File: src/rtl/dmux8way_dispatcher_pkg.sv
// Shared definitions for the DMux8Way round-robin dispatcher.
//   DISP_LANES   number of downstream lanes
//   DISP_SEL_W   width of a lane index
//   DISP_CNT_W   default width of the optional transfer counter
//   disp_state_e dispatcher holding-register state (EMPTY / FULL)
package dmux8way_dispatcher_pkg;

  localparam int unsigned DISP_LANES = 8;
  localparam int unsigned DISP_SEL_W = 3;
  localparam int unsigned DISP_CNT_W = 16;

  typedef enum logic {
    DISP_EMPTY = 1'b0,
    DISP_FULL  = 1'b1
  } disp_state_e;

  // Lane after `lane`, wrapping 7 -> 0.
  function automatic logic [DISP_SEL_W-1:0] next_lane(input logic [DISP_SEL_W-1:0] lane);
    return DISP_SEL_W'(lane + DISP_SEL_W'(1));
  endfunction

endpackage

File: src/rtl/DMux8Way.sv
// 1-to-8 demultiplexer: routes `in` to the output selected by `sel`.
//   in     : input bit
//   sel    : output index (a = 0 ... h = 7)
//   a .. h : outputs, at most one high
module DMux8Way (
  input  logic       in,
  input  logic [2:0] sel,
  output logic       a,
  output logic       b,
  output logic       c,
  output logic       d,
  output logic       e,
  output logic       f,
  output logic       g,
  output logic       h
);

  assign a = in & (sel == 3'd0);
  assign b = in & (sel == 3'd1);
  assign c = in & (sel == 3'd2);
  assign d = in & (sel == 3'd3);
  assign e = in & (sel == 3'd4);
  assign f = in & (sel == 3'd5);
  assign g = in & (sel == 3'd6);
  assign h = in & (sel == 3'd7);

endmodule

File: src/rtl/rr_pick8.sv
// Combinational rotating-priority picker over 8 requests.
//   req  : request vector, bit i = lane i
//   ptr  : lane with highest priority this cycle
//   pick : first requesting lane scanning ptr, ptr+1, ... (mod 8); ptr when none
//   any  : at least one request present
module rr_pick8
  import dmux8way_dispatcher_pkg::*;
(
  input  logic [DISP_LANES-1:0] req,
  input  logic [DISP_SEL_W-1:0] ptr,
  output logic [DISP_SEL_W-1:0] pick,
  output logic                  any
);

  logic                  found;
  logic [DISP_SEL_W-1:0] idx;

  // Scan from ptr upward; 3-bit addition provides the wrap.
  always_comb begin
    pick  = ptr;
    found = 1'b0;
    idx   = ptr;
    for (int unsigned k = 0; k < DISP_LANES; k++) begin
      idx = DISP_SEL_W'(ptr + DISP_SEL_W'(k));
      if (!found && req[idx]) begin
        pick  = idx;
        found = 1'b1;
      end
    end
  end

  assign any = |req;

endmodule

File: src/rtl/dmux8way_dispatcher.sv
// Round-robin dispatcher: one valid/ready upstream stream fanned out to 8 lanes.
// A one-word holding register is offered to the next ready lane in rotating
// order; the one-hot lane_valid comes from a DMux8Way driven by sel.
// Optional transfer counter enabled by defining DISPATCH_COUNT_EN.
//   clk, reset  : clock, synchronous active-high reset
//   in_valid    : upstream word present
//   in_data     : upstream word
//   in_ready    : dispatcher accepts a word this cycle
//   lane_ready  : per-lane ready
//   lane_valid  : one-hot per-lane valid
//   lane_data   : held word, broadcast to all lanes
//   sel         : lane currently offered
//   xfer_count  : saturating transfer count (DISPATCH_COUNT_EN only)
module dmux8way_dispatcher
  import dmux8way_dispatcher_pkg::*;
#(
  parameter int unsigned WIDTH = 8
`ifdef DISPATCH_COUNT_EN
  , parameter int unsigned CNT_W = DISP_CNT_W
`endif
) (
  input  logic                  clk,
  input  logic                  reset,
  input  logic                  in_valid,
  input  logic [WIDTH-1:0]      in_data,
  output logic                  in_ready,
  input  logic [DISP_LANES-1:0] lane_ready,
  output logic [DISP_LANES-1:0] lane_valid,
  output logic [WIDTH-1:0]      lane_data,
  output logic [DISP_SEL_W-1:0] sel
`ifdef DISPATCH_COUNT_EN
  , output logic [CNT_W-1:0]    xfer_count
`endif
);

  disp_state_e           state_q, state_d;
  logic [WIDTH-1:0]      hold_q, hold_d;
  logic [DISP_SEL_W-1:0] ptr_q, ptr_d;

  logic [DISP_SEL_W-1:0] pick;
  logic                  any_rdy;
  logic                  full;
  logic                  xfer;
  logic                  accept;

  rr_pick8 u_pick (
    .req  (lane_ready),
    .ptr  (ptr_q),
    .pick (pick),
    .any  (any_rdy)
  );

  assign full     = (state_q == DISP_FULL);
  assign xfer     = full & any_rdy;
  // Ready also while a transfer drains the register: pass-through refill.
  assign in_ready = ~full | xfer;
  assign accept   = in_valid & in_ready;
  assign sel      = xfer ? pick : ptr_q;
  assign lane_data = hold_q;

  DMux8Way u_dmux (
    .in  (xfer),
    .sel (sel),
    .a   (lane_valid[0]),
    .b   (lane_valid[1]),
    .c   (lane_valid[2]),
    .d   (lane_valid[3]),
    .e   (lane_valid[4]),
    .f   (lane_valid[5]),
    .g   (lane_valid[6]),
    .h   (lane_valid[7])
  );

  // Next state: a new word always wins; otherwise a transfer empties the register.
  always_comb begin
    state_d = state_q;
    hold_d  = hold_q;
    ptr_d   = ptr_q;
    if (xfer) begin
      ptr_d   = next_lane(sel);
      state_d = DISP_EMPTY;
    end
    if (accept) begin
      hold_d  = in_data;
      state_d = DISP_FULL;
    end
  end

  always_ff @(posedge clk) begin
    if (reset) begin
      state_q <= DISP_EMPTY;
      hold_q  <= '0;
      ptr_q   <= '0;
    end else begin
      state_q <= state_d;
      hold_q  <= hold_d;
      ptr_q   <= ptr_d;
    end
  end

`ifdef DISPATCH_COUNT_EN
  logic [CNT_W-1:0] cnt_q, cnt_d;

  // Saturating count of completed transfers.
  always_comb begin
    cnt_d = cnt_q;
    if (xfer && (cnt_q != {CNT_W{1'b1}})) begin
      cnt_d = CNT_W'(cnt_q + CNT_W'(1));
    end
  end

  always_ff @(posedge clk) begin
    if (reset) begin
      cnt_q <= '0;
    end else begin
      cnt_q <= cnt_d;
    end
  end

  assign xfer_count = cnt_q;
`endif

endmodule

File: config.mk
export PLATFORM = ihp-sg13g2
export DESIGN_NAME = dmux8way_dispatcher
export DESIGN_NICKNAME = d
export VERILOG_FILES = /design/src/rtl/dmux8way_dispatcher_pkg.sv /design/src/rtl/DMux8Way.sv /design/src/rtl/rr_pick8.sv /design/src/rtl/dmux8way_dispatcher.sv
export SDC_FILE = /design/constraint.sdc
export NUM_CORES = 1
export LEC_CHECK = 0
export BUFFER_PORTS_ARGS = -buffer_cell sg13g2_buf_2
export CORE_MARGIN = 25
export CORE_UTILIZATION = 41
export CTS_BUF_LIST = sg13g2_buf_8
export DETAILED_ROUTE_END_ITERATION = 8
export PLACE_DENSITY_LB_ADDON = 0.15
export SLEW_MARGIN = 20
export SYNTH_ARGS = -nofsm -noshare
export SYNTH_HDL_FRONTEND = slang
export SYNTH_SLANG_ARGS = --single-unit
export TNS_END_PERCENT = 30
File: constraint.sdc
create_clock -name clk -period 4.2 [get_ports clk]
set_input_delay 0.42 -clock clk [delete_from_list [all_inputs] [get_ports clk]]
set_output_delay 0.42 -clock clk [all_outputs]
set_load 0.05 [all_outputs]
==> results.sh, run 1 <==
export IMPL_p_per_area_nw_per_um2=151.5
export IMPL_p_leak_nw=274.1
export IMPL_critPathCaptureType="primary output"
export IMPL_grt_max_degree=9
export IMPL_clock_sinks=12
export IMPL_setup_viol=0
export IMPL_drcViolationCount=0
export IMPL_die_area_um2=19200
export IMPL_crit_fanout=8
export IMPL_tns_ps=0
export IMPL_vias_per_cell=6.309
export IMPL_yosysTopAreaCellShare_pct=18.27
export IMPL_io_buffer_count=38
export IMPL_layout_nets=286
export IMPL_totalWireLength_mm=6.592
export IMPL_required_ps=3780
export IMPL_dp_slack_ps=1503
export IMPL_first_pass_iters=4
export IMPL_numCtsBuffers=3
export IMPL_avgRoutedWirePerCell_um=24.88
export IMPL_cts_max_path_buffers=2
export IMPL_mostFrequentLayoutCell="buf_2"
export IMPL_first_iter_violations=145
export IMPL_netlist_top_cell_by_area="dfrbpq_1"
export IMPL_post_route_period_util_pct=67.93
export IMPL_rows=23
export IMPL_fmax_mhz=350.5
export IMPL_die_w_um=138.6
export IMPL_antenna_found_initial=0
export IMPL_fin_util_pct=44.67
export IMPL_grt_pass1_wl_mm=10.46
export IMPL_power_total_uw=516.8
export IMPL_yosys_warnings=1
export IMPL_post_cts_setup_buffers=0
export IMPL_ir_drop_v=0.001435
export IMPL_syn_avg_cell_area_um2=14.76
export IMPL_path_class="register to primary output"
export IMPL_io_pins=39
export IMPL_cp_slowest_stage_delay_ps=290
export IMPL_ant_nets=0
export IMPL_start_util_pct=42.12
export IMPL_antenna_cells=0
export IMPL_hpwl_mm=5.412
export IMPL_tightest_slew_ps=328.3
export IMPL_fanout_violations=0
export IMPL_drv_slew=0
export IMPL_fin_area_um2=3411
export IMPL_cts_resized=0
export IMPL_synth_distinct_cells=41
export IMPL_seqCellArea_um2=587.9
export IMPL_drive_gt1_share_pct=21.51
export IMPL_htree_levels=1
export IMPL_min_path_type="register to register"
export IMPL_whs_ps=381.1
export IMPL_num_vias=1672
export IMPL_start_kind="register"
export IMPL_ctsHoldBuffers=0
export IMPL_placedCellCount=262
export IMPL_synth_area_um2=3217
export IMPL_synth_cells=218
export IMPL_coreArea_um2=7637
export IMPL_insertion_delay_ps=130
export IMPL_cts_tree="built"
export IMPL_relSlewSlack_pct=86.91
export IMPL_placed_cell_area_um2=3340
export IMPL_max_cap_violations=0
export IMPL_syn_to_final_growth_pct=6.035
export IMPL_overflow=0
export IMPL_rsz0062_at_grt="no"
export IMPL_final_cell_mix="38 x buf_2, 20 x buf_1, 18 x nor2_1, 16 x nor2b_1, 16 x a21oi_1"
export IMPL_fin_skew_ps=0.8299
export IMPL_synth_yosys_seq_area_share_pct=18.27
export IMPL_period_needed_ps=2853
export IMPL_worst_slack_ps=1347
export IMPL_grt_use_total_pct=4.621
export IMPL_path_clk_slew_ps=30
export IMPL_critical_path_top_delay_family="simple AND/OR/NAND/NOR gates"
export IMPL_stdcell_count=265
export IMPL_multi_input_area_um2=2116
export IMPL_worstPathCellList="buf_1, buf_1, mux4_1, nor2_1, nor2b_1, and4_1, nor2_1, a221oi_1, xnor2_1, inv_2, nor2_2, nor2b_1, buf_2"
export IMPL_grt_pass1_vias=1732
export IMPL_taps=0
export IMPL_cts_root_buf="buf_8"
export IMPL_ys_flop_type="dfrbpq_1"
export IMPL_die_y_um=138.6
export IMPL_synth_area_leaders="dfrbpq_1 18%, mux4_1 11%, buf_8 8.1%"
export IMPL_synth_seq_cells=12
export IMPL_slowest_stage="mux4_1"
export IMPL_worst_path_buf_inv=4
export IMPL_critPathArrivalTime_ps=2430
export IMPL_status="finished clean"
export IMPL_final_hold_viol_count=0
export IMPL_nFillCells=504
export IMPL_gp_congestion=0.5106
-- sequential cells by signal (all words and copies together) (netlist names) --
signal and cells:
full 1, lane_data 8, ptr_q 3
-- path summary, 6_finish.rpt --
path                start       endpoint  slack, ps  depth (start not counted)
max              ptr_q[0]  lane_valid[1]       1350                         13
min          lane_data[1]   lane_data[1]        380                          2
max reg2reg      ptr_q[0]       ptr_q[2]       1910                         11
min reg2reg  lane_data[1]   lane_data[1]        380                          2
-- power breakdown --
group	switching (mW)	internal, mW
registers	0.00633	0.165
clock network	0.0273	0.0526
logic	0.149	0.116
-- layout make-up --
| cell class | instances | area share (%) |
|---|---|---|
| inverter | 9 | 1.755 |
| tie | 12 | 2.553 |
| multi-input combinational | 171 | 62.02 |
| sequential | 12 | 17.23 |
| clock buffer | 3 | 2.074 |
| timing repair buffer | 58 | 14.36 |
-- worst min-delay path, stage by stage, from the launching register on --
cell	delay, ps
dfrbpq_1	170
mux2_1	110
nor2b_1	70
-- layer usage --
| layer | wire (µm) | track usage [%] | part of all wire [%] | vias up |
|---|---|---|---|---|
| Metal5 | 0 | 0 | 0 | - |
| Metal4 | 150 | 0 | 2.3 | 0 |
| Metal3 | 3024 | 7.778 | 46 | 37 |
| Metal2 | 3417 | 11.06 | 52 | 750 |
| Metal1 | - | - | - | 885 |
-- Yosys cell counts, types with 4 or more instances --
master	instances
o21ai_1	13
a221oi_1	5
nor2_1	18
mux2_1	14
a21o_1	6
nor3_1	7
dfrbpq_1	12
xnor2_1	4
nor2b_1	16
buf_1	10
and3_1	4
nand2_1	8
nand2b_1	5
buf_8	11
nand4_1	8
mux4_1	9
inv_1	5
a21oi_1	16
nand3_1	7
and2_1	4
mux2_2	5
nor4_1	4
-- kinds of logic (layout without fill, tap and decap cells) --
kind of cell | count (synthesis) | after routing | synth area share, %
compound gates | 43 | 43 | 13.93
xor+xnor | 4 | 4 | 1.805
buf+inv | 34 | 70 | 15.74
flops | 12 | 12 | 18.27
mux | 28 | 28 | 21.66
other cells | 1 | 12 | 0.2256
simple gates | 96 | 96 | 28.37
Power figures use the tool's default switching activity.
==> run 2, diff against run 1 <==
==> constraint.sdc (replaced) <==
create_clock -name clk -period 2.5 [get_ports clk]
set_input_delay 0.25 -clock clk [delete_from_list [all_inputs] [get_ports clk]]
set_output_delay 0.25 -clock clk [all_outputs]
set_load 0.05 [all_outputs]
==> run 2 against run 1 <==
  * Worst hold slack got worse by 97 ps
  * Core utilization rose by 1.6 points
  * Wire length rose by 3.1%
  * Clock-buffer cell count did not move
  * Combinational power rose by 76%
  * Sequential power rose by 70%
  * Total power rose by 73%
  * Via count fell by 0.60%
  * Critical endpoint unchanged
  * Largest cell class unchanged
==> results.sh, run 2 (synthesis results as in run 1) <==
export IMPL_num_vias=1662
export IMPL_grt_use_total_pct=4.601
export IMPL_required_ps=2250
export IMPL_fin_util_pct=46.28
export IMPL_insertion_delay_ps=130
export IMPL_tns_ps=0
export IMPL_path_clk_slew_ps=30
export IMPL_drv_slew=0
export IMPL_gp_congestion=0.5097
export IMPL_totalWireLength_mm=6.799
export IMPL_slowest_stage="dfrbpq_2"
export IMPL_min_path_type="primary input to register"
export IMPL_crit_fanout=7
export IMPL_start_kind="register"
export IMPL_cp_common_cell="buf_2"
export IMPL_worstPathCellList="buf_2, nor2b_1, a221oi_1, nand4_1, and3_1, a221oi_1, buf_2, mux2_2, and2_1, nor2_2, nor2b_1, buf_2"
export IMPL_antenna_cells=0
export IMPL_period_needed_ps=2378
export IMPL_die_w_um=138.6
export IMPL_relSlewSlack_pct=87.16
export IMPL_critPathCaptureType="primary output"
export IMPL_taps=0
export IMPL_p_leak_nw=270.6
export IMPL_largest_reg_flops=8
export IMPL_start_util_pct=42.12
export IMPL_fmax_mhz=420.5
export IMPL_ir_drop_v=0.002798
export IMPL_ant_nets=0
export IMPL_grt_max_degree=9
export IMPL_first_iter_violations=135
export IMPL_tightest_slew_ps=321.9
export IMPL_cp_slowest_stage_delay_ps=230
export IMPL_worst_path_buf_inv=3
export IMPL_final_cell_mix="43 x buf_2, 24 x buf_1, 17 x nor2_1, 16 x a21oi_1, 15 x nor2b_1"
export IMPL_whs_ps=284.1
export IMPL_ctsHoldBuffers=0
export IMPL_post_route_period_util_pct=95.14
export IMPL_cts_max_path_buffers=2
export IMPL_die_area_um2=19200
export IMPL_placed_cell_area_um2=3413
export IMPL_grt_pass1_wl_mm=10.34
export IMPL_fin_skew_ps=0.7349
export IMPL_vias_per_cell=6.022
export IMPL_hpwl_mm=5.625
export IMPL_final_hold_viol_count=0
export IMPL_fin_area_um2=3534
export IMPL_cts_tree="built"
export IMPL_critical_path_top_delay_family="simple AND/OR/NAND/NOR gates"
export IMPL_coreArea_um2=7637
export IMPL_critPathArrivalTime_ps=2130
export IMPL_layout_nets=297
export IMPL_setup_viol=0
export IMPL_io_buffer_count=38
export IMPL_grt_pass1_vias=1696
export IMPL_io_pins=39
export IMPL_overflow=0
export IMPL_first_pass_iters=4
export IMPL_drcViolationCount=0
export IMPL_fanout_violations=0
export IMPL_status="finished clean"
export IMPL_path_class="register to primary output"
export IMPL_numCtsBuffers=3
export IMPL_p_per_area_nw_per_um2=252.5
export IMPL_avgRoutedWirePerCell_um=24.63
export IMPL_htree_levels=1
export IMPL_rows=23
export IMPL_clock_sinks=12
export IMPL_max_cap_violations=0
export IMPL_drive_gt1_share_pct=24.64
export IMPL_cts_root_buf="buf_8"
export IMPL_die_y_um=138.6
export IMPL_antenna_found_initial=0
export IMPL_syn_to_final_growth_pct=9.870
export IMPL_mostFrequentLayoutCell="buf_2"
-- run 2: cell count changes in the layout (fill, tap and decap cells not counted), sizes merged --
cell,before,now
buf,61,72
-- run 2: worst register-to-register path, stage by stage (launching register included) --
cell      delay [ps]
dfrbpq_2         230
buf_2            150
nor2b_1          100
a221oi_1         220
nand4_1          220
and3_1           150
a221oi_1         160
buf_2            120
mux2_2           190
a21o_1           110
a21oi_1          100
mux2_1           180
-- run 2: layout make-up --
| cell class | instances | area, µm² |
|---|---|---|
| fillers | 489 | 4102 |
| clock buffers | 3 | 70.76 |
| multi-input cells | 171 | 2123 |
| flip-flops and latches | 12 | 591.5 |
| inverters | 9 | 59.88 |
| repair buffers | 69 | 602.4 |
| tie cells | 12 | 87.09 |
-- run 2: what timing repair did --
| action | in CTS | in global routing |
|---|---|---|
| gates resized for setup | 0 | 7 |
| setup buffers | 0 | 4 |
| setup endpoints to repair | 0 | 10 |
-- run 2: routing by layer --
layer	wire, µm	vias to the layer above	global-route usage, %
Metal1	-	906	-
Metal4	107	0	0
Metal2	3702	741	11.57
Metal5	0	-	0
Metal3	2989	15	7.304
-- run 2: stage by stage --
stage	power, mW	std cells	setup slack, ps
final	0.8924	276	121.6
after global routing	0.9452	276	-22.41
after CTS	0.8822	272	4.081
after detailed placement	0.7455	269	163.5
after global placement	0.7481	269	168.2
after floorplan	0.7029	229	291.5
-- run 2: worst paths after layout --
kind	start	end	cells after the start	slack (ps)
setup reg to reg	ptr_q[0]	ptr_q[1]	11	450
setup / recovery	ptr_q[0]	lane_valid[1]	12	120
hold reg to reg	lane_data[0]	lane_data[0]	2	380
hold / removal	reset	lane_data[0]	2	280
-- run 2: report_power, final --
part           switching, mW  internal, mW  total, mW
Clock                 0.0456        0.0884      0.134
Combinational          0.254         0.212      0.466
Sequential            0.0128         0.279      0.292
Total                  0.312         0.580      0.892
==> run 3, diff against run 2 <==
--- a/config.mk
+++ b/config.mk
@@ -5,11 +5,13 @@
 export SDC_FILE = /design/constraint.sdc
 export NUM_CORES = 1
 export LEC_CHECK = 0
+export ABC_AREA = 1
 export BUFFER_PORTS_ARGS = -buffer_cell sg13g2_buf_2
 export CORE_MARGIN = 25
 export CORE_UTILIZATION = 41
 export CTS_BUF_LIST = sg13g2_buf_8
 export DETAILED_ROUTE_END_ITERATION = 8
+export HOLD_SLACK_MARGIN = 0.05
 export PLACE_DENSITY_LB_ADDON = 0.15
 export SLEW_MARGIN = 20
 export SYNTH_ARGS = -nofsm -noshare
==> constraint.sdc (replaced) <==
create_clock -name clk -period 2.7 [get_ports clk]
set_input_delay 0.27 -clock clk [delete_from_list [all_inputs] [get_ports clk]]
set_output_delay 0.27 -clock clk [all_outputs]
set_load 0.05 [all_outputs]
==> run 3 against run 2 <==
  * Synthesized cell count increased by 8.3%
  * Flip-flop and latch count unchanged
  * Clock skew about the same
  * Non-clock buffer count decreased by 23
  * Worst setup slack improved by 230 ps
  * Sequential share of layout area increased by 4.0 points
  * Area after synthesis decreased by 25%
  * Cell count increased by 2.5%
  * Via count decreased by 15%
  * Wire length decreased by 26%
  * Final area decreased by 20%
  * Register-to-register slack improved by 220 ps
  * Critical endpoint is now lane_valid[7]
  * Largest cell class unchanged
==> results.sh, run 3 <==
export IMPL_status="finished clean"
export IMPL_cts_max_path_buffers=2
export IMPL_num_vias=1417
export IMPL_syn_avg_cell_area_um2=10.22
export IMPL_start_util_pct=44.27
export IMPL_p_per_area_nw_per_um2=209.4
export IMPL_final_hold_viol_count=0
export IMPL_overflow=0
export IMPL_numCtsBuffers=3
export IMPL_avgRoutedWirePerCell_um=17.67
export IMPL_busiest_layer="Metal2"
export IMPL_hpwl_mm=4.389
export IMPL_drcViolationCount=0
export IMPL_critPathCaptureType="primary output"
export IMPL_fin_util_pct=51.93
export IMPL_use_metal3_pct=6.446
export IMPL_setup_viol=0
export IMPL_final_cell_mix="78 x nand2_1, 38 x buf_2, 34 x inv_1, 20 x a21oi_1, 17 x nand3_1"
export IMPL_path_class="register to primary output"
export IMPL_rows=19
export IMPL_dp_slack_ps=469.8
export IMPL_slowest_stage="dfrbpq_1"
export IMPL_drive_gt1_share_pct=19.43
export IMPL_largest_reg_flops=8
export IMPL_drv_slew=0
export IMPL_ant_nets=0
export IMPL_mostFrequentLayoutCell="nand2_1"
export IMPL_yosys_warnings=1
export IMPL_worstPathCellList="buf_1, buf_1, nand2_1, nand2_1, nand2_2, nand2_1, nor2b_1, nor2_2, nand2_2, nor2_2, nand3_1, inv_1, o21ai_1, xnor2_1, nand3_1, inv_1, buf_2"
export IMPL_clock_sinks=12
export IMPL_p_leak_nw=169.3
export IMPL_insertion_delay_ps=120
export IMPL_taps=0
export IMPL_htree_levels=1
export IMPL_first_pass_iters=4
export IMPL_totalWireLength_mm=5.002
export IMPL_post_route_period_util_pct=87.14
export IMPL_post_cts_setup_buffers=0
export IMPL_post_synth_top_count_cell="nand2_1"
export IMPL_die_w_um=126.7
export IMPL_cts_tree="built"
export IMPL_ys_flop_type="dfrbpq_1"
export IMPL_synth_comb_area_leader="simple AND/OR/NAND/NOR gates"
export IMPL_syn_to_final_growth_pct=17.31
export IMPL_synth_area_um2=2411
export IMPL_yosysTopAreaCellShare_pct=24.38
export IMPL_synthXorXnorAreaFrac_pct=3.612
export IMPL_coreArea_um2=5447
export IMPL_vias_per_cell=5.007
export IMPL_cts_root_buf="buf_8"
export IMPL_crit_fanout=8
export IMPL_gp_congestion=0.4859
export IMPL_rsz0062_at_grt="no"
export IMPL_muxShareOfSynthArea_pct=0
export IMPL_grt_pass1_vias=1377
export IMPL_worst_slack_ps=347.2
export IMPL_path_clk_slew_ps=30
export IMPL_ir_drop_v=0.003468
export IMPL_critPathArrivalTime_ps=2080
export IMPL_grt_max_degree=9
export IMPL_ctsHoldBuffers=0
export IMPL_synth_distinct_cells=21
export IMPL_netlist_top_cells_count="78 x nand2_1, 34 x inv_1, 20 x a21oi_1"
export IMPL_io_buffer_count=38
export IMPL_grt_use_total_pct=4.360
export IMPL_synth_seq_cells=12
export IMPL_first_iter_violations=33
export IMPL_min_path_type="primary input to register"
export IMPL_tns_ps=0
export IMPL_grt_pass1_wl_mm=7.905
export IMPL_synth_compound_area_share_pct=13.77
export IMPL_synth_cells=236
export IMPL_cp_common_cell="nand2_1"
export IMPL_required_ps=2430
export IMPL_netlist_top_cell_by_area="dfrbpq_1"
export IMPL_synth_simple_area_share_pct=44.62
export IMPL_period_needed_ps=2353
export IMPL_cts_resized=0
export IMPL_die_area_um2=16050
export IMPL_die_y_um=126.7
export IMPL_synth_area_leaders="dfrbpq_1 24%, nand2_1 23%, inv_1 7.7%"
export IMPL_cp_slowest_stage_delay_ps=240
export IMPL_start_kind="register"
export IMPL_fin_skew_ps=0.4207
export IMPL_metal2_usage_pct=11.60
export IMPL_fanout_violations=0
export IMPL_tightest_slew_ps=253.7
export IMPL_io_pins=39
export IMPL_layout_nets=304
export IMPL_fmax_mhz=425.0
export IMPL_grt_util_metal4_pct=0
export IMPL_max_cap_violations=0
export IMPL_relSlewSlack_pct=89.88
export IMPL_antenna_cells=0
export IMPL_antenna_found_initial=0
export IMPL_synth_yosys_seq_area_share_pct=24.38
## run 3: logic make-up after synthesis
logic type,Yosys count
AND/OR/NAND/NOR,134
buffers and inverters,47
AO/OA/AOI/OAI,36
flip-flops,12
XOR/XNOR,6
other,1
## run 3: final cells by class
class	count	area, µm²
Fill cell	368	2618
Multi-Input combinational cell	176	1495
Sequential cell	12	587.9
Timing Repair Buffer	46	402.8
Inverter	34	185.1
Tie cell	12	87.09
Clock buffer	3	70.76
## run 3: final timing paths
check	startpoint	slack (ps)	endpoint	cells after the start
setup / recovery	ptr_q[0]	350	lane_valid[7]	17
hold / removal	reset	280	full	2
setup reg to reg	ptr_q[0]	670	ptr_q[2]	18
hold reg to reg	lane_data[5]	280	lane_data[5]	2
## run 3: metrics by stage
stage	hold WS, ps	total power [mW]	cells	cell area, µm²
after detailed placement	280.6	0.4729	280	2758
after global placement	277.4	0.4742	280	2758
after CTS	277.6	0.5957	283	2829
after floorplan	322.7	0.4247	247	2491
after global routing	281.6	0.6262	283	2829
final	278.7	0.5924	283	2829
## run 3: routing by layer
metal | wire length, µm | share of wire, %
Metal2 | 2886 | 58
Metal3 | 2033 | 41
Metal4 | 82 | 1.6
Metal5 | 0 | 0
## run 3: where the power goes
group	switching [mW]	total, mW	internal [mW]
clock network	0.0393	0.121	0.0818
registers	0.00490	0.258	0.253
logic	0.142	0.213	0.0709
total	0.186	0.592	0.406
## run 3: worst max-delay path: cells and delay by family, from the launching register on
kind	cells	cell delay (ps)
AND/OR/NAND/NOR	10	780
buffers and inverters	5	630
flip-flops	1	240
XOR/XNOR	1	210
AO/OA/AOI/OAI	1	80
